This run uses the IHP SG13G2 PDK with a modified .lib file. The gates' delay, capacitance and power values were changed, so the results differ from those of the original IHP SG13G2. The other PDK files (.lef, .gds, wire RC) are unchanged.

[src/rtl/r3_stage_sched.sv]
// ---------------------------------------------------------------------------
// r3_stage_sched
//   Address/sequence controller for one in-place radix-3 DIF FFT stage over
//   an N-point frame memory. It issues one butterfly operand triplet
//   (a0, a1, a2) plus twiddle index per accepted cycle, delays the addresses
//   through a LAT-deep line so write-back addresses line up with butterfly
//   results, and pulses done once the stage has fully drained.
//
// Ports:
//   clk, rst_n          clock (rising edge), asynchronous active-low reset
//   start               one-cycle stage request, only honoured in IDLE
//   cfg_span            leg spacing S, captured on an accepted start
//   cfg_tw_step         twiddle stride N/(3S), captured with cfg_span
//   iss_ready           downstream can take an issue this cycle
//   iss_valid           issue triplet valid
//   iss_a0/a1/a2        read addresses of the three legs
//   iss_tw              twiddle index k (W^k on leg 1, W^2k on leg 2)
//   wb_valid            write-back triplet valid, LAT cycles after accept
//   wb_a0/a1/a2         write-back addresses
//   busy                high in RUN and DRAIN
//   done                one-cycle completion pulse
// ---------------------------------------------------------------------------
module r3_stage_sched #(
    parameter int N      = 27,
    parameter int ADDR_W = 5,
    parameter int LAT    = 2
) (
    input  logic              clk,
    input  logic              rst_n,
    input  logic              start,
    input  logic [ADDR_W-1:0] cfg_span,
    input  logic [ADDR_W-1:0] cfg_tw_step,
    input  logic              iss_ready,
    output logic              iss_valid,
    output logic [ADDR_W-1:0] iss_a0,
    output logic [ADDR_W-1:0] iss_a1,
    output logic [ADDR_W-1:0] iss_a2,
    output logic [ADDR_W-1:0] iss_tw,
    output logic              wb_valid,
    output logic [ADDR_W-1:0] wb_a0,
    output logic [ADDR_W-1:0] wb_a1,
    output logic [ADDR_W-1:0] wb_a2,
    output logic              busy,
    output logic              done
);

    typedef enum logic [1:0] {
        S_IDLE,
        S_RUN,
        S_DRAIN,
        S_DONE
    } state_t;

    localparam logic [ADDR_W-1:0] ONE   = ADDR_W'(1);
    localparam logic [ADDR_W+1:0] N_EXT = (ADDR_W+2)'(N);

    state_t state, state_next;

    logic [ADDR_W-1:0] g;
    logic [ADDR_W-1:0] j;
    logic [ADDR_W-1:0] span;
    logic [ADDR_W-1:0] tw_step;

    logic [ADDR_W-1:0] a0, a1, a2, tw;
    logic [ADDR_W+1:0] g_adv;
    logic              run;
    logic              accept;
    logic              last_leg;
    logic              last_fly;
    logic              pending;
    logic              start_ok;

    logic              dl_valid [LAT];
    logic [ADDR_W-1:0] dl_a0    [LAT];
    logic [ADDR_W-1:0] dl_a1    [LAT];
    logic [ADDR_W-1:0] dl_a2    [LAT];

    assign run      = (state == S_RUN);
    assign accept   = run && iss_ready;
    assign start_ok = (state == S_IDLE) && start && (cfg_span != '0);

    assign a0 = g + j;
    assign a1 = a0 + span;
    assign a2 = a1 + span;
    assign tw = j * tw_step;

    // The group base can run past N (and past 2^ADDR_W) on the final wrap,
    // so the advance is computed two bits wider before comparing to N.
    assign g_adv    = {2'b00, g} + {2'b00, span} + {1'b0, span, 1'b0};
    assign last_leg = (j == span - ONE);
    assign last_fly = last_leg && (g_adv >= N_EXT);

    // Only entries that will still be in the line after this edge matter:
    // the last stage is being presented on wb_* this cycle, so DONE can
    // follow immediately after it.
    always_comb begin
        pending = 1'b0;
        for (int i = 0; i < LAT - 1; i++) begin
            pending = pending | dl_valid[i];
        end
    end

    // State register.
    always_ff @(posedge clk or negedge rst_n) begin
        if (!rst_n) begin
            state <= S_IDLE;
        end else begin
            state <= state_next;
        end
    end

    // Next-state logic; start is only looked at in IDLE.
    always_comb begin
        state_next = state;
        case (state)
            S_IDLE: begin
                if (start) begin
                    state_next = (cfg_span != '0) ? S_RUN : S_DONE;
                end
            end
            S_RUN: begin
                if (accept && last_fly) begin
                    state_next = S_DRAIN;
                end
            end
            S_DRAIN: begin
                if (!pending) begin
                    state_next = S_DONE;
                end
            end
            S_DONE: begin
                state_next = S_IDLE;
            end
            default: begin
                state_next = S_IDLE;
            end
        endcase
    end

    // Captured configuration and the (g, j) butterfly counters.
    always_ff @(posedge clk or negedge rst_n) begin
        if (!rst_n) begin
            g       <= '0;
            j       <= '0;
            span    <= '0;
            tw_step <= '0;
        end else if (start_ok) begin
            g       <= '0;
            j       <= '0;
            span    <= cfg_span;
            tw_step <= cfg_tw_step;
        end else if (accept) begin
            if (last_leg) begin
                j <= '0;
                g <= g_adv[ADDR_W-1:0];
            end else begin
                j <= j + ONE;
            end
        end
    end

    // Write-back delay line. It shifts every cycle regardless of iss_ready;
    // non-accept cycles enter as zeroed bubbles.
    always_ff @(posedge clk or negedge rst_n) begin
        if (!rst_n) begin
            for (int i = 0; i < LAT; i++) begin
                dl_valid[i] <= 1'b0;
                dl_a0[i]    <= '0;
                dl_a1[i]    <= '0;
                dl_a2[i]    <= '0;
            end
        end else begin
            dl_valid[0] <= accept;
            dl_a0[0]    <= accept ? a0 : '0;
            dl_a1[0]    <= accept ? a1 : '0;
            dl_a2[0]    <= accept ? a2 : '0;
            for (int i = 1; i < LAT; i++) begin
                dl_valid[i] <= dl_valid[i-1];
                dl_a0[i]    <= dl_a0[i-1];
                dl_a1[i]    <= dl_a1[i-1];
                dl_a2[i]    <= dl_a2[i-1];
            end
        end
    end

    assign iss_valid = run;
    assign iss_a0    = run ? a0 : '0;
    assign iss_a1    = run ? a1 : '0;
    assign iss_a2    = run ? a2 : '0;
    assign iss_tw    = run ? tw : '0;

    assign wb_valid  = dl_valid[LAT-1];
    assign wb_a0     = dl_a0[LAT-1];
    assign wb_a1     = dl_a1[LAT-1];
    assign wb_a2     = dl_a2[LAT-1];

    assign busy      = (state == S_RUN) || (state == S_DRAIN);
    assign done      = (state == S_DONE);

endmodule

[config.mk]
export PLATFORM = ihp-sg13g2
export DESIGN_NAME = r3_stage_sched
export DESIGN_NICKNAME = d
export VERILOG_FILES = /design/src/rtl/r3_stage_sched.sv
export SDC_FILE = /design/constraint.sdc
export NUM_CORES = 1
export LEC_CHECK = 0
export BUFFER_PORTS_ARGS = -buffer_cell sg13g2_buf_2
export CORE_AREA = 35 35 145 137
export CTS_CLUSTER_SIZE = 8
export DETAILED_ROUTE_END_ITERATION = 6
export DIE_AREA = 0 0 180 172
export GPL_TIMING_DRIVEN = 0
export LIB_FILES = /design/modified/sg13g2_stdcell_typ_1p20V_25C.lib
export PLACE_DENSITY = 0.83
export RECOVER_POWER = 100
export SYNTH_ARGS = -nofsm -noshare
export SYNTH_HDL_FRONTEND = slang
export SYNTH_SLANG_ARGS = --single-unit
export TNS_END_PERCENT = 50
[constraint.sdc]
create_clock -name clk -period 2.1 [get_ports clk]
set_clock_uncertainty 0.05 [all_clocks]
set_input_delay 0.105 -clock clk [delete_from_list [all_inputs] [get_ports clk]]
set_output_delay 0.105 -clock clk [all_outputs]
set_load 0.03 [all_outputs]
[ihp-sg13g2_excerpts/config.mk]
# Excerpt of ihp-sg13g2/config.mk
# A value set with ?= is a default, which the design's own settings replace.
export DONT_USE_CELLS += \
sg13g2_lgcp_1 \
sg13g2_sighold \
sg13g2_slgcp_1 \
sg13g2_dfrbp_2
export IO_PLACER_V ?= Metal2
export IO_PLACER_H ?= Metal3
export CORE_MARGIN ?= 17.5
export PLACE_DENSITY ?= 0.65
export MIN_ROUTING_LAYER    ?= Metal2
export MAX_ROUTING_LAYER    ?= Metal5
[ihp-sg13g2_excerpts/tech.lef]
# Excerpt of ihp-sg13g2/lef/sg13g2_tech.lef
LAYER Metal1
  TYPE ROUTING ;
  DIRECTION HORIZONTAL ;
  PITCH 0.42 ;
  WIDTH 0.16 ;
END Metal1
LAYER Metal2
  TYPE ROUTING ;
  DIRECTION VERTICAL ;
  PITCH 0.48 ;
  WIDTH 0.20 ;
END Metal2
LAYER Metal3
  TYPE ROUTING ;
  DIRECTION HORIZONTAL ;
  PITCH 0.42 ;
  WIDTH 0.20 ;
END Metal3
LAYER Metal4
  TYPE ROUTING ;
  DIRECTION VERTICAL ;
  PITCH 0.48 ;
  WIDTH 0.20 ;
END Metal4
LAYER Metal5
  TYPE ROUTING ;
  DIRECTION HORIZONTAL ;
  PITCH 0.42 ;
  WIDTH 0.20 ;
END Metal5
# Excerpt of ihp-sg13g2/lef/sg13g2_stdcell.lef
SITE CoreSite
  CLASS CORE ;
  SIZE 0.48 BY 3.78 ;
END CoreSite
[ihp-sg13g2_excerpts/setRC.tcl]
# Excerpt of ihp-sg13g2/setRC.tcl
# Resistance in kohm and capacitance in pF, per um of wire. Final timing uses extracted values instead.
set_layer_rc -layer Metal2 -resistance 2.53519E-03 -capacitance 1.69121E-04
set_layer_rc -layer Metal3 -resistance 1.54329E-03 -capacitance 1.82832E-04
set_layer_rc -layer Metal4 -resistance 6.31424E-04 -capacitance 1.66454E-04
set_layer_rc -layer Metal5 -resistance 6.84051E-04 -capacitance 8.57431E-05
set_wire_rc -signal -resistance 2.07259E-03 -capacitance 1.73072E-04
set_wire_rc -clock -resistance 2.48603E-03 -capacitance 1.44812E-04
[ihp-sg13g2_excerpts/modified/cells.lib]
/* modified .lib (not the original values) */
/* Excerpt of the modified library that the flow read. Cells: for some kinds of gate, the type with
   the most total area after synthesis of run 1. Some cells of the worst setup path after layout of
   run 1 are included. Some of that path's arcs have their delay table, with only the index points
   near the path's slews and loads. Of an arc's conditions, only those that set its delay on the
   path are kept. Further tables are examples, with their first few index points only. Other cells,
   attributes and tables are omitted. */
/* /design/modified/sg13g2_stdcell_typ_1p20V_25C.lib (modified) */
library (sg13g2_stdcell_typ_1p20V_25C) {
  delay_model : table_lookup;
  capacitive_load_unit (1,pf);
  leakage_power_unit : "1pW";
  time_unit : "1ns";
  voltage_unit : "1V";
  nom_voltage : 1.2;
  power_lut_template (POWER_7x7ds1) {
    variable_1 : input_transition_time;
    variable_2 : total_output_net_capacitance;
  }
  lu_table_template (TIMING_DELAY_7x7ds1) {
    variable_1 : input_net_transition;
    variable_2 : total_output_net_capacitance;
  }
  power_lut_template (passive_POWER_7x1ds1) {
    variable_1 : input_transition_time;
  }
  cell (sg13g2_a21oi_1) {
    area : 9.072;
    cell_leakage_power : 59.528;
    pin (Y) {
      direction : "output";
      function : "!((A1*A2)+B1)";
    }
    pin (A1) {
      direction : "input";
      capacitance : 0.00298378;
    }
    pin (A2) {
      direction : "input";
      capacitance : 0.003019;
    }
    pin (B1) {
      direction : "input";
      capacitance : 0.00284951;
    }
  }
  cell (sg13g2_a221oi_1) {
    area : 14.5152;
    pin (Y) {
      direction : "output";
      function : "!((A1*A2)+(B1*B2)+C1)";
      timing () {
        related_pin : "C1";
        timing_sense : negative_unate;
        timing_type : combinational;
        when : "(!A1 * !A2 * B1 * !B2)";
        cell_rise (TIMING_DELAY_7x7ds1) {
          index_1 ("0.0186, 0.0966");
          index_2 ("0.001, 0.0234, 0.039");
          values ( \
            "0.0462349, 0.173193, 0.25969", \
            "0.0678174, 0.197737, 0.284612" \
          );
        }
      }
    }
    pin (A1) {
      direction : "input";
      capacitance : 0.00293688;
    }
    pin (A2) {
      direction : "input";
      capacitance : 0.00297245;
    }
    pin (B1) {
      direction : "input";
      capacitance : 0.00289528;
    }
    pin (B2) {
      direction : "input";
      capacitance : 0.00299038;
    }
    pin (C1) {
      direction : "input";
      capacitance : 0.00282734;
    }
  }
  cell (sg13g2_and2_1) {
    area : 9.072;
    cell_leakage_power : 57.7962;
    pin (X) {
      direction : "output";
      function : "(A*B)";
      timing () {
        related_pin : "A";
        timing_sense : positive_unate;
        timing_type : combinational;
        cell_rise (TIMING_DELAY_7x7ds1) {
          index_1 ("0.0186, 0.0966");
          index_2 ("0.001, 0.0234");
          values ( \
            "0.0470712, 0.0959082", \
            "0.0699259, 0.119454" \
          );
        }
      }
    }
    pin (A) {
      direction : "input";
      capacitance : 0.00205947;
    }
    pin (B) {
      direction : "input";
      capacitance : 0.00205426;
    }
  }
  cell (sg13g2_buf_1) {
    area : 7.2576;
    cell_leakage_power : 44.1268;
    pin (X) {
      direction : "output";
      function : "A";
      timing () {
        related_pin : "A";
        timing_sense : positive_unate;
        timing_type : combinational;
        cell_fall (TIMING_DELAY_7x7ds1) {
          index_1 ("0.0186, 0.0966");
          index_2 ("0.001, 0.0234, 0.039, 0.0648, 0.108");
          values ( \
            "0.031619, 0.0647346, 0.0856644, 0.120101, 0.177688", \
            "0.0512888, 0.0852816, 0.106251, 0.140715, 0.198309" \
          );
        }
      }
    }
    pin (A) {
      direction : "input";
      capacitance : 0.00215022;
    }
  }
  cell (sg13g2_dfrbpq_1) {
    area : 48.9888;
    cell_leakage_power : 326.73;
    pin (Q) {
      direction : "output";
      function : "IQ";
      timing () {
        related_pin : "CLK";
        timing_sense : non_unate;
        timing_type : rising_edge;
        cell_rise (TIMING_DELAY_7x7ds1) {
          index_1 ("0.0186, 0.0966, 0.174");
          index_2 ("0.001, 0.0234");
          values ( \
            "0.161001, 0.228203", \
            "0.199699, 0.267493", \
            "0.226139, 0.293807" \
          );
        }
      }
    }
    pin (CLK) {
      direction : "input";
      capacitance : 0.00293586;
      internal_power () {
        rise_power (passive_POWER_7x1ds1) {
          index_1 ("0.0186, 0.0966, 0.174");
          values ( \
            "0.00806416, 0.00778216, 0.00780144" \
          );
        }
      }
    }
    pin (D) {
      direction : "input";
      capacitance : 0.0015048;
    }
    pin (RESET_B) {
      direction : "input";
      capacitance : 0.00539186;
    }
    ff (IQ,IQN) {
      clear : "RESET_B'";
      clocked_on : "CLK";
      next_state : "D";
    }
  }
  cell (sg13g2_inv_1) {
    area : 5.4432;
    cell_leakage_power : 33.3917;
    pin (Y) {
      direction : "output";
      function : "!(A)";
      timing () {
        related_pin : "A";
        timing_sense : negative_unate;
        timing_type : combinational;
        cell_rise (TIMING_DELAY_7x7ds1) {
          index_1 ("0.0186, 0.0966");
          index_2 ("0.001, 0.0234, 0.039, 0.0648");
          values ( \
            "0.0205647, 0.0848969, 0.128137, 0.199515", \
            "0.0398334, 0.127379, 0.172342, 0.243951" \
          );
        }
      }
    }
    pin (A) {
      direction : "input";
      capacitance : 0.00329757;
    }
  }
  cell (sg13g2_mux2_1) {
    area : 18.144;
    cell_leakage_power : 98.5356;
    pin (X) {
      direction : "output";
      function : "(!S*A0)+(S*A1)";
      timing () {
        related_pin : "A0";
        timing_sense : positive_unate;
        timing_type : combinational;
        cell_rise (TIMING_DELAY_7x7ds1) {
          index_1 ("0.0186, 0.0966");
          index_2 ("0.001, 0.0234, 0.039");
          values ( \
            "0.0583219, 0.110455, 0.143224", \
            "0.0845385, 0.136917, 0.169757" \
          );
        }
      }
      internal_power () {
        related_pin : "S";
        rise_power (POWER_7x7ds1) {
          index_1 ("0.0186, 0.0966");
          index_2 ("0.001, 0.0234");
          values ( \
            "0.0084414, 0.00879535", \
            "0.00835645, 0.00869246" \
          );
        }
      }
    }
    pin (A0) {
      direction : "input";
      capacitance : 0.00244688;
    }
    pin (A1) {
      direction : "input";
      capacitance : 0.00253846;
    }
    pin (S) {
      direction : "input";
      capacitance : 0.00444427;
    }
  }
  cell (sg13g2_nand2_1) {
    area : 7.2576;
    cell_leakage_power : 34.1232;
    pin (Y) {
      direction : "output";
      function : "!(A*B)";
    }
    pin (A) {
      direction : "input";
      capacitance : 0.00297251;
    }
    pin (B) {
      direction : "input";
      capacitance : 0.00306746;
    }
  }
  cell (sg13g2_nand2b_1) {
    area : 9.072;
    pin (Y) {
      direction : "output";
      function : "!(!A_N*B)";
      timing () {
        related_pin : "B";
        timing_sense : negative_unate;
        timing_type : combinational;
        cell_fall (TIMING_DELAY_7x7ds1) {
          index_1 ("0.0186, 0.0966");
          index_2 ("0.001, 0.0234");
          values ( \
            "0.0363412, 0.127206", \
            "0.0587223, 0.161247" \
          );
        }
      }
    }
    pin (A_N) {
      direction : "input";
      capacitance : 0.00230945;
    }
    pin (B) {
      direction : "input";
      capacitance : 0.00311613;
    }
  }
  cell (sg13g2_nor2_1) {
    area : 7.2576;
    cell_leakage_power : 55.5587;
    pin (Y) {
      direction : "output";
      function : "!(A+B)";
      timing () {
        related_pin : "A";
        timing_sense : negative_unate;
        timing_type : combinational;
        cell_rise (TIMING_DELAY_7x7ds1) {
          index_1 ("0.0186, 0.0966, 0.174");
          index_2 ("0.001, 0.0234, 0.039");
          values ( \
            "0.0377531, 0.155625, 0.236426", \
            "0.0590495, 0.183636, 0.264709", \
            "0.0706212, 0.208076, 0.290183" \
          );
        }
      }
    }
    pin (A) {
      direction : "input";
      capacitance : 0.00316231;
    }
    pin (B) {
      direction : "input";
      capacitance : 0.00303582;
    }
  }
  cell (sg13g2_o21ai_1) {
    area : 9.072;
    cell_leakage_power : 88.648;
    pin (Y) {
      direction : "output";
      function : "!((A1+A2)*B1)";
      timing () {
        related_pin : "A2";
        timing_sense : negative_unate;
        timing_type : combinational;
        cell_fall (TIMING_DELAY_7x7ds1) {
          index_1 ("0.0966, 0.174");
          index_2 ("0.001, 0.0234, 0.039");
          values ( \
            "0.0656939, 0.177178, 0.245445", \
            "0.0790349, 0.207535, 0.279037" \
          );
        }
      }
    }
    pin (A1) {
      direction : "input";
      capacitance : 0.00273096;
    }
    pin (A2) {
      direction : "input";
      capacitance : 0.00270589;
    }
    pin (B1) {
      direction : "input";
      capacitance : 0.0025998;
    }
  }
  cell (sg13g2_or4_1) {
    area : 14.5152;
    cell_leakage_power : 60.8134;
    pin (X) {
      direction : "output";
      function : "(A+B+C+D)";
      timing () {
        related_pin : "A";
        timing_sense : positive_unate;
        timing_type : combinational;
        cell_fall (TIMING_DELAY_7x7ds1) {
          index_1 ("0.174, 0.3294");
          index_2 ("0.001, 0.0234");
          values ( \
            "0.182805, 0.251987", \
            "0.205065, 0.275948" \
          );
        }
      }
    }
    pin (A) {
      direction : "input";
      capacitance : 0.00219967;
    }
    pin (B) {
      direction : "input";
      capacitance : 0.00212258;
    }
    pin (C) {
      direction : "input";
      capacitance : 0.00209473;
    }
    pin (D) {
      direction : "input";
      capacitance : 0.00202495;
    }
  }
  cell (sg13g2_xnor2_1) {
    area : 14.5152;
    cell_leakage_power : 120.756;
    pin (Y) {
      direction : "output";
      function : "!(A^B)";
      timing () {
        related_pin : "A";
        timing_sense : non_unate;
        timing_type : combinational;
        cell_rise (TIMING_DELAY_7x7ds1) {
          index_1 ("0.0186, 0.0966, 0.174");
          index_2 ("0.001, 0.0234");
          values ( \
            "0.0364454, 0.124898", \
            "0.0548983, 0.146451", \
            "0.0663616, 0.165066" \
          );
        }
      }
      internal_power () {
        related_pin : "B";
        rise_power (POWER_7x7ds1) {
          index_1 ("0.0186, 0.0966, 0.174");
          index_2 ("0.001, 0.0234");
          values ( \
            "0.0093865, 0.00934749", \
            "0.00898861, 0.00917464", \
            "0.0089952, 0.00919109" \
          );
        }
      }
    }
    pin (A) {
      direction : "input";
      capacitance : 0.00466609;
    }
    pin (B) {
      direction : "input";
      capacitance : 0.0042233;
    }
  }
}
Results with the modified .lib:
Word-level counts from Yosys, hierarchy flattened:

Index checks and enable logic that the tools add are counted.

* register bits after elaboration: 54
* bits of input ports: 14
* output and inout port bits: 39
* word-level logic and storage cells: 59

* add/sub/neg operators: 7
* multipliers: 1
* magnitude comparators: 1
* equal/unequal tests: 7
* mux-type cells: 18
* reduce and logical (&&, ||, !) cells: 12

Operators with widths (number)
* $mux 5: 13
* $add 5x5->5: 3
* $mux 2: 4
* $pmux 2 s4: 1
* $add 6x6->7: 1
* $ge 7x5->1 const B: 1
* $add 5x5->6: 1
* $add 5x1->5 const B: 1
* $eq 5x5->1: 1
* $logic_and 1x1->1: 5
* $mul 5x5->5: 1
* $reduce_bool 5->1: 1
* $sub 5x1->5 const B: 1
* $eq 2x2->1 const B: 2
* $ne 2x2->1 const B: 2
* $reduce_bool 2->1: 2
* $reduce_and 3->1: 1
* $eq 2x1->1 const B: 1
* $logic_not 2->1: 1
* $ne 2x1->1 const B: 1
* $reduce_and 2->1: 1
* $logic_or 1x1->1: 1

Logic depth before layout (Yosys ltp):

Gate-level depths: netlist of run 1.

* word-level depth: 7
* mapped depth: 11
* gate-level depth less buffers: 8

Least setup slack after synthesis of run 1:

OpenSTA, ideal clock, no wires.

* path kind: flip-flop to output port
* start: reg g[0]
* end: out iss_a1[4]
* arrival: 1.103 ns
* path slack: 0.842 ns
* stages on the path, launching flop included: 9
* path buffers: 1
* cell sequence: dfrbpq_1 buf_8 nand3_1 and3_1 xnor2_1 o21ai_1 nand3_1 a21oi_2 mux2_1

* word-level cells in the longest chain between the ends: 3

RTL lines
* start, declared: line 59 `logic [ADDR_W-1:0] g;`
* start signal, assigned: line 155 `g <= g_adv[ADDR_W-1:0];`
* $add 5x5->5: line 82 `assign a0 = g + j;`
* $add 5x5->5: line 83 `assign a1 = a0 + span;`
* $mux 5: line 188 `assign iss_a1 = run ? a1 : '0;`
* end, declared: line 36 `output logic [ADDR_W-1:0] iss_a1,`

Every way passes these cells.

Worst setup path after layout of run 1:

* start: reg state[0]
* end: reg state[0]

* word-level cells in the longest chain between the ends: 5

RTL lines
* start, declared: line 57 `state_t state, state_next;`
* start signal, assigned: line 108 `state <= state_next;`
* $eq 2x1->1: line 78, 115
* $logic_and 1x1->1: line 79 `assign accept = run && iss_ready;`
* $logic_and 1x1->1: line 122 `if (accept && last_fly) begin`
* $ne 2x1->1 (no source line)
* $reduce_and 3->1 (no source line)

Parallel ways exist; a longest one is shown, timed or not.
A chain may end at the register's enable or synchronous reset.

Cells and area after synthesis of run 1, for the excerpt's cell types:

Instances and area
* dfrbpq_1: number 52, area 2547.4 µm²
* xnor2_1: number 38, area 551.6 µm²
* mux2_1: number 21, area 381.0 µm²
* nor2_1: number 46, area 333.8 µm²
* buf_1: number 43, area 312.1 µm²
* a21oi_1: number 30, area 272.2 µm²
* o21ai_1: number 29, area 263.1 µm²
* nand2_1: number 26, area 188.7 µm²
* and2_1: number 17, area 154.2 µm²
* a221oi_1: number 6, area 87.1 µm²
* nand2b_1: number 8, area 72.6 µm²
* inv_1: number 11, area 59.9 µm²
* or4_1: number 4, area 58.1 µm²
* types not in the excerpt (18): number 96, area 1064.7 µm²
* all cells: number 427, area 6346.4 µm²

Cell delays on the worst setup path of the routed design of run 1:

Loads are pin plus wire capacitance. Wire resistance can move a delay away from a plain table lookup.

* path kind: flip-flop to flip-flop
* launch clock arrival: 0.1312 ns

Arc by arc
* dfrbpq_1: pins CLK->Q, transitions rise->rise, input wire delay 0.0000 ns, input slew 0.0285 ns, load 0.0026 pF, arc delay 0.1708 ns
* buf_1: pins A->X, transitions rise->rise, input wire delay 0.0000 ns, input slew 0.0237 ns, load 0.0306 pF, arc delay 0.0823 ns
* nand2b_1: pins B->Y, transitions rise->fall, input wire delay 0.0003 ns, input slew 0.0782 ns, load 0.0033 pF, arc delay 0.0637 ns
* buf_1: pins A->X, transitions fall->fall, input wire delay 0.0000 ns, input slew 0.0376 ns, load 0.0063 pF, arc delay 0.0442 ns
* buf_1: pins A->X, transitions fall->fall, input wire delay 0.0000 ns, input slew 0.0175 ns, load 0.0422 pF, arc delay 0.0886 ns
* inv_1: pins A->Y, transitions fall->rise, input wire delay 0.0019 ns, input slew 0.0814 ns, load 0.0352 pF, arc delay 0.1525 ns
* nand2_1: pins B->Y, transitions rise->fall, input wire delay 0.0005 ns, input slew 0.1505 ns, load 0.0476 pF, arc delay 0.2768 ns
* or4_1: pins A->X, transitions fall->fall, input wire delay 0.0011 ns, input slew 0.2665 ns, load 0.0043 pF, arc delay 0.2065 ns
* buf_1: pins A->X, transitions fall->fall, input wire delay 0.0000 ns, input slew 0.0372 ns, load 0.0176 pF, arc delay 0.0608 ns
* buf_1: pins A->X, transitions fall->fall, input wire delay 0.0002 ns, input slew 0.0377 ns, load 0.0151 pF, arc delay 0.0572 ns
* buf_1: pins A->X, transitions fall->fall, input wire delay 0.0001 ns, input slew 0.0331 ns, load 0.0382 pF, arc delay 0.0882 ns
* a221oi_1: pins C1->Y, transitions fall->rise, input wire delay 0.0006 ns, input slew 0.0740 ns, load 0.0108 pF, arc delay 0.1182 ns
* o21ai_1: pins A2->Y, transitions rise->fall, input wire delay 0.0002 ns, input slew 0.1494 ns, load 0.0048 pF, arc delay 0.0957 ns

* arrival: 1.6415 ns
* required time: 2.0543 ns
* path slack: 0.4129 ns

Results with the modified .lib:
==> impl_metrics.csv, run 1 <==
group,metric,value,unit
status,status,"completed",
die,taps,0,
route,firstDrtPassIters,5,
logic_synthesis,netlist.area_leader.share,0.401,
die,io_pins,53,
die,start_util,0.588,
placement,portBuffers,52,
clock_network,cts_tree,"done",
finish,drive_gt1_frac,0.0476,
finish,fillers,579,
timing,timing.fmax,593,MHz
clock_network,clk_latency,0.13,ns
logic_synthesis,yosys-top-cells-area,"dfrbpq_1, xnor2_1, mux2_1",
worst_setup_path,max_stage_delay,0.28,ns
clock_network,cts.path.max_buffers,2,
worst_setup_path,crit_slowest_cell,"nand2_1",
clock_network,cts_hold_buffers,0,
timing,max_slew_margin,0.894,
global_route,antenna_found_initial,0,
logic_synthesis,yosysWarnings,1,
worst_setup_path,crit_fanout,8,
global_route,grt_pass1_vias,3199,
route,vias,3307,
timing,fin_setup_tns,0,ns
clock_network,htree_num_levels,3,
worst_setup_path,crit_path_start_kind,"register",
global_route,overflow,0,
timing,setup_viol,0,
worst_setup_path,required,2.05,ns
global_route,grt_pass1_wl,21500,um
logic_synthesis,netlist_area,6350,um^2
logic_synthesis,ys.flop_type,"dfrbpq_1",
clock_network,cts_buffers,9,
timing,fin_crit,1.69,ns
timing,finalHoldViolCount,0,
finish,syn2layout_area_growth,11.7,%
route,antenna_left,0,
logic_synthesis,synth-seq-cells,52,
logic_synthesis,ys_seq_area_frac,0.401,
route,routedWlPerCell,26.3,um
die,dieHeight,172,um
timing,tightest_slew,0.266,ns
die,rows,26,
timing,rsz0062_at_grt,"false",
global_route,grt_max_degree,9,
finish,layout.nets,537,
placement,gp_congestion,0.521,
global_route,grt_usage,0.0598,
clock_network,cts_num_sinks,52,
logic_synthesis,ys_types,31,
logic_synthesis,syn_inst,427,
clock_network,ctsResizeCount,0,
run,maxCapViolCount,0,
timing,fin_crit_sh,0.803,
route,drt_iter0_drc,258,
die,core-area,10800,um^2
worst_setup_path,critPathMostFrequentCell,"buf_1",
logic_synthesis,synth_nets,441,
timing,drv_fanout,0,
clock_network,postCtsSetupRepairBufs,0,
worst_hold_path,hold_path_class,"in -> reg",
finish,antenna-diode-count,0,
logic_synthesis,synth_most_common_cell,"dfrbpq_1",
worst_setup_path,endpoint_kind,"register",
route,drc,0,
timing,drv_slew,0,
clock_network,clk_pin_slew,0.03,ns
clock_network,root_buffer,"buf_4",
die,die_w,180,um
route,routed_wirelength,13800,um
route,viasPerCell,6.30,
placement,hpwl,11500,um
worst_setup_path,worstPathArrival,1.64,ns
die,die-area,31000,um^2
worst_setup_path,crit_chain,"buf_1 -> nand2b_1 -> buf_1 -> buf_1 -> inv_1 -> nand2_1 -> or4_1 -> buf_1 -> buf_1 -> buf_1 -> a221oi_1 -> o21ai_1",
logic_synthesis,synth_area_leader_cell,"dfrbpq_1",
logic_synthesis,synthTopCellsByCount,"dfrbpq_1, nor2_1, buf_1, xnor2_1, a21oi_1",
logic_synthesis,syn_avg_cell_area,14.9,um^2
worst_setup_path,crit_type,"reg -> reg",
==> critical path: cells and delay by family (launching register included) <==
| family | cells | cell delay [ns] |
|---|---|---|
| buffers and inverters | 7 | 0.57 |
| DFF | 1 | 0.17 |
| and+or+nand+nor | 3 | 0.55 |
| AOI/OAI and AO/OA | 2 | 0.22 |
==> worst paths after layout <==
kind | start | endpoint | slack, ns | cells past startpoint
max | state[0]$_DFFE_PN0P_ | state[0]$_DFFE_PN0P_ | 0.41 | 12
max in group asynchronous | rst_n | pending$_DFF_PN0_ | 1.56 | 3
min in group asynchronous | rst_n | j[2]$_DFFE_PN0P_ | 0.17 | 2
min reg2reg | dl_a1[8]$_DFF_PN0_ | wb_a1[3]$_DFF_PN0_ | 0.15 | 0
max reg2reg | state[0]$_DFFE_PN0P_ | state[0]$_DFFE_PN0P_ | 0.41 | 12
min | iss_ready | dl_a1[5]$_DFF_PN0_ | 0.05 | 2
==> registers in the layout, indices dropped and copies added (netlist names) <==
name	cells
wb_a1	5
span	5
g	5
state	2
j	5
pending	1
dl_a1	5
wb_a0	5
dl_a2	4
dl_a0	5
tw_step	5
wb_a2	4
wb_valid	1
==> placed cells by master, fill, tap and decap left out <==
master,count
nor2_1,46
and4_1,2
a22oi_1,10
inv_1,15
dfrbpq_1,52
xor2_1,7
a21o_1,9
or2_1,5
nor4_1,3
xnor2_1,38
or4_1,4
a221oi_1,6
and3_1,8
mux2_1,21
o21ai_1,29
nand3_1,11
nand2b_1,8
nor2b_1,6
a21oi_1,31
or3_1,3
buf_1,121
nand3b_1,1
nand2_1,27
buf_4,9
nor3_1,19
buf_2,15
and2_1,17
nand4_1,1
nor3_2,1
==> area by class of cell <==
type	count	area [um^2]	area share
Sequential cell	52	2550	0.359
Multi-Input combinational cell	313	3320	0.468
Inverter	11	59.9	0.00844
Clock inverter	4	21.8	0.00307
Clock buffer	9	131	0.0184
Timing Repair Buffer	85	639	0.0901
Buffer	51	376	0.0530
==> logic make-up after synthesis <==
| kind of cell | Yosys count | synth area share |
|---|---|---|
| buffers and inverters | 62 | 0.0746 |
| AOI/OAI and AO/OA | 85 | 0.135 |
| xor gates and xnor gates | 45 | 0.103 |
| DFF | 52 | 0.401 |
| and+or+nand+nor | 162 | 0.226 |
| muxes | 21 | 0.0600 |
==> per-layer routing <==
| layer | vias up | GRT usage | wire length, um |
|---|---|---|---|
| Metal1 | 1670 | - | - |
| Metal2 | 1466 | 0.163 | 7200 |
| Metal3 | 171 | 0.0863 | 5720 |
| Metal4 | 0 | 0.000145 | 908 |
| Metal5 | - | 0 | 0 |
==> stage by stage <==
stage	cell area (um^2)	worst slack (ns)	hold WS [ns]	utilization	instances
5_1_grt	7090	0.291	0.0322	0.656	525
3_5_place_dp	7060	0.520	0.140	0.653	512
3_3_place_gp	6820	0.723	0.140	0.631	479
6_report	7090	0.413	0.0452	0.656	525
2_1_floorplan	6350	0.842	0.127	-	427
4_1_cts	7210	0.505	0.0406	0.667	525
Power of run 1 is not shown: default switching activity piles up to over one toggle a cycle in this logic, so the estimate is an artifact.
==> run 2: changes to the inputs <==
- CORE_AREA: 35 35 145 137 -> 35 35 147 139
- DIE_AREA: 0 0 180 172 -> 0 0 182 174
- PLACE_DENSITY: 0.83 -> 0.8
- clock period: 2.1 -> 1.6 ns (I/O delays scaled with it)
Results with the modified .lib:
==> run 2 against run 1 <==
Effect of this change:
- first-iteration DRC count rose by 5.0%
- cell count rose by 0.57%
- clock-buffer cell count did not move
- register-to-register slack got worse by 0.24 ns
- final area rose by 1.3%
- core utilization fell by 0.28 points
- sequential share of layout area fell by 0.46 points
- via count fell by 0.70%
- worst hold slack got worse by 0.019 ns
==> impl_metrics.csv, run 2 (synthesized netlist as in run 1, its figures left out) <==
group,metric,value,unit
timing,fin_crit_sh,0.953,
clock_network,clk_latency,0.13,ns
worst_setup_path,path_buf_inv,4,
worst_setup_path,max_stage_delay,0.20,ns
finish,final_area,7180,um^2
run,maxCapViolCount,0,
global_route,overflow,0,
global_route,grt_max_degree,9,
die,start_util,0.577,
finish,final_common_cell,"buf_1",
die,dieHeight,174,um
worst_setup_path,worstPathArrival,1.39,ns
clock_network,cts_buffers,9,
die,die-area,31700,um^2
finish,drive_gt1_frac,0.0758,
clock_network,root_buffer,"buf_4",
route,vias,3284,
worst_setup_path,crit_fanout,8,
finish,layout.nets,540,
timing,max_slew_margin,0.915,
die,io_pins,53,
die,core-area,11000,um^2
clock_network,clk_pin_slew,0.03,ns
timing,timing.fmax,656,MHz
placement,dpl_cell_area,7060,um^2
clock_network,htree_num_levels,3,
worst_setup_path,crit_slowest_cell,"dfrbpq_1",
worst_setup_path,required,1.47,ns
status,status,"completed",
worst_setup_path,cp_top_family,"simple AND/OR/NAND/NOR gates",
clock_network,cts.path.max_buffers,2,
worst_setup_path,crit_type,"reg -> out",
route,drt_iter0_drc,271,
placement,hpwl,11300,um
global_route,grt_pass1_wl,20900,um
placement,gp_congestion,0.497,
timing,rsz0062_at_grt,"true",
die,rows,26,
timing,tightest_slew,0.213,ns
worst_hold_path,whs_path_depth,2,
worst_setup_path,crit_chain,"buf_8 -> buf_1 -> buf_1 -> and2_1 -> a22oi_1 -> and2_1 -> o21ai_1 -> nand3_1 -> a21oi_2 -> mux2_1 -> buf_2",
timing,drv_fanout,0,
global_route,grt_pass1_vias,3112,
die,taps,0,
worst_setup_path,worst-path-stages,11,
placement,dpl_worst_slack,0.0154,ns
route,routed_wirelength,13800,um
clock_network,cts_num_sinks,52,
worst_setup_path,crit_path_start_kind,"register",
global_route,antenna_found_initial,0,
timing,finalHoldViolCount,0,
timing,setup_viol,0,
timing,drv_slew,0,
placement,portBuffers,52,
timing,fin_crit,1.52,ns
finish,antenna-diode-count,0,
die,die_w,182,um
finish,syn2layout_area_growth,13.2,%
route,antenna_left,0,
route,drc,0,
worst_setup_path,endpoint_kind,"output pin",
timing,setup_slack,0.0754,ns
global_route,grt_usage,0.0568,
clock_network,cts_hold_buffers,0,
route,routedWlPerCell,26.1,um
finish,final_cell_mix,"buf_1, dfrbpq_1, nor2_1",
worst_setup_path,ff2ff_path_depth,12,
worst_hold_path,hold_path_class,"in -> reg",
route,viasPerCell,6.22,
clock_network,cts_tree,"done",
route,firstDrtPassIters,4,
run 2: layout make-up:
| type | instances | area (um^2) |
|---|---|---|
| Buffer | 51 | 410 |
| Clock buffer | 9 | 131 |
| Clock inverter | 4 | 21.8 |
| Fill cell | 577 | 3810 |
| Inverter | 11 | 63.5 |
| Multi-Input combinational cell | 313 | 3340 |
| Sequential cell | 52 | 2550 |
| Timing Repair Buffer | 88 | 673 |
run 2: stage by stage:
| step | hold slack (ns) | util | std cells | TNS, ns |
|---|---|---|---|---|
| 2_1_floorplan | 0.102 | - | 427 | 0 |
| 3_3_place_gp | 0.140 | 0.620 | 479 | 0 |
| 3_5_place_dp | 0.140 | 0.642 | 512 | 0 |
| 4_1_cts | 0.0189 | 0.657 | 526 | 0 |
| 5_1_grt | 0.0142 | 0.654 | 528 | -0.0140 |
| 6_report | 0.0257 | 0.654 | 528 | 0 |
run 2: path summary, 6_finish.rpt:
kind | start | endpoint | slack, ns
worst min-delay path | iss_ready | dl_a2[6]$_DFF_PN0_ | 0.03
min in group asynchronous | rst_n | dl_a0[9]$_DFF_PN0_ | 0.16
max in group asynchronous | rst_n | wb_a1[4]$_DFF_PN0_ | 1.03
worst min register to register | dl_a1[6]$_DFF_PN0_ | wb_a1[1]$_DFF_PN0_ | 0.15
worst max-delay path | g[0]$_DFFE_PN0P_ | iss_a1[4] | 0.08
worst max register to register | state[0]$_DFFE_PN0P_ | state[0]$_DFFE_PN0P_ | 0.17
run 2: metal layers:
metal / global-route usage / part of all wire / wire (um)
Metal2: 0.146 / 0.51 / 7000
Metal3: 0.0872 / 0.43 / 5890
Metal4: 0 / 0.065 / 900
Metal5: 0 / 0 / 0
run 2: timing repair:
item | CTS | global route
setup endpoints to repair | 1 | 6
setup buffers | 1 | 2
gates resized for setup | 0 | 4
pin swaps | 1 | 2
Power of run 2 is left out for the same reason.
==> run 3: changes to the inputs <==
- CAP_MARGIN: default -> 10
- MAX_ROUTING_LAYER: default -> Metal4
Results with the modified .lib:
==> run 3 against run 2 <==
Effect of this change:
- first-iteration DRC count grew 1.1%
- critical path depth unchanged
- critical endpoint unchanged
- final area did not move
- non-clock buffer count unchanged
==> impl_metrics.csv, run 3 (synthesized netlist as in run 1, its figures left out) <==
group,metric,value,unit
status,status,"completed",
die,dieHeight,174,um
die,io_pins,53,
worst_setup_path,worstPathArrival,1.40,ns
placement,hpwl,11300,um
worst_setup_path,endpoint_kind,"output pin",
finish,fin_cells,528,
timing,fin_crit_sh,0.958,
timing,setup_viol,0,
global_route,grt_usage,0.0786,
worst_setup_path,r2r-start,"state[0]$_DFFE_PN0P_",
finish,final_cell_mix,"buf_1, dfrbpq_1, nor2_1",
global_route,grt_pass1_vias,3125,
worst_setup_path,timing.rr.end,"state[0]$_DFFE_PN0P_",
worst_hold_path,hold_end,"dl_a2[6]$_DFF_PN0_",
finish,antenna-diode-count,0,
route,firstDrtPassIters,4,
timing,drv_fanout,0,
worst_setup_path,r2r_slack,0.18,ns
worst_hold_path,hold_path_class,"in -> reg",
clock_network,clk_latency,0.13,ns
finish,syn2layout_area_growth,13.2,%
finish,layout.nets,540,
global_route,antenna_found_initial,0,
worst_setup_path,ff2ff_path_depth,12,
worst_setup_path,required,1.47,ns
worst_setup_path,crit_type,"reg -> out",
timing,setup_slack,0.0676,ns
timing,max_slew_margin,0.914,
route,routedWlPerCell,26.2,um
finish,drive_gt1_frac,0.0758,
finish,seqCellArea,2550,um^2
timing,tightest_slew,0.216,ns
clock_network,cts_buffers,9,
route,drc,0,
placement,gp_congestion,0.612,
placement,dpl_worst_slack,0.0154,ns
clock_network,cts_tree,"done",
placement,placed_cells,512,
finish,final_common_cell,"buf_1",
die,die-area,31700,um^2
route,antenna_left,0,
finish,fillers,577,
global_route,grt_max_degree,9,
die,start_util,0.577,
finish,multiInputGateArea,3340,um^2
run,maxCapViolCount,0,
clock_network,root_buffer,"buf_4",
route,vias,3287,
global_route,overflow,0,
clock_network,htree_num_levels,3,
timing,drv_slew,0,
route,routed_wirelength,13800,um
worst_hold_path,hold_path_startpoint,"iss_ready",
worst_setup_path,crit_fanout,8,
timing,fin_crit,1.53,ns
worst_hold_path,whs_path_depth,2,
timing,timing.fmax,653,MHz
finish,final_util,0.654,
timing,rsz0062_at_grt,"true",
clock_network,cts_num_sinks,52,
worst_setup_path,crit_start,"g[0]$_DFFE_PN0P_",
placement,portBuffers,52,
route,viasPerCell,6.23,
die,rows,26,
clock_network,cts.path.max_buffers,2,
global_route,grt_pass1_wl,21000,um
die,core-area,11000,um^2
clock_network,clk_pin_slew,0.03,ns
route,drt_iter0_drc,274,
worst_setup_path,crit_path_start_kind,"register",
timing,finalHoldViolCount,0,
timing,fin_setup_tns,0,ns
die,taps,0,
die,die_w,182,um
[run 3: per-stage QoR]
stage                     hold WS (ns)  cell area [um^2]
final                           0.0236              7180
after global routing            0.0140              7180
after floorplan                  0.102              6350
after CTS                       0.0189              7220
after detailed placement         0.140              7060
after global placement           0.140              6820
[run 3: what timing repair did]
item	CTS	global route
resized for setup	0	4
pin swaps	1	2
hold buffers	0	0
setup endpoints to repair	1	6
gates cloned	0	0
setup buffers	1	2
[run 3: how the worst max path moves through the flow]
stage                      endpoint  slack [ns]  cells past startpoint
2_1_floorplan      g[2]$_DFFE_PN0P_        0.35                     10
3_3_place_gp   state[0]$_DFFE_PN0P_        0.21                     10
3_5_place_dp   state[0]$_DFFE_PN0P_        0.02                     12
4_1_cts                   iss_a2[3]        0.05                     11
5_1_grt                   iss_a1[4]      -0.009                     12
6_report                  iss_a1[4]        0.07                     11
[run 3: worst max-delay path, stage by stage, from the launching register on]
cell      delay [ns]
dfrbpq_1        0.20
buf_8           0.05
buf_1           0.05
buf_1           0.10
and2_1          0.10
a22oi_1         0.06
and2_1          0.08
o21ai_1         0.16
nand3_1         0.19
a21oi_2         0.10
mux2_1          0.13
buf_2           0.07
[run 3: metal layers]
metal / GRT usage / up-vias / routed length, um
Metal5: - / - / 0
Metal4: 0 / 0 / 761
Metal3: 0.0876 / 137 / 5860
Metal2: 0.146 / 1472 / 7210
Metal1: - / 1678 / -
[run 3: area by class of cell]
| type | instances | share of cell area |
|---|---|---|
| Inverter | 11 | 0.00884 |
| Multi-Input combinational cell | 313 | 0.465 |
| Clock buffer | 9 | 0.0182 |
| Clock inverter | 4 | 0.00303 |
| Sequential cell | 52 | 0.355 |
| Buffer | 51 | 0.0571 |
| Timing Repair Buffer | 88 | 0.0937 |
Power of run 3 is left out for the same reason.
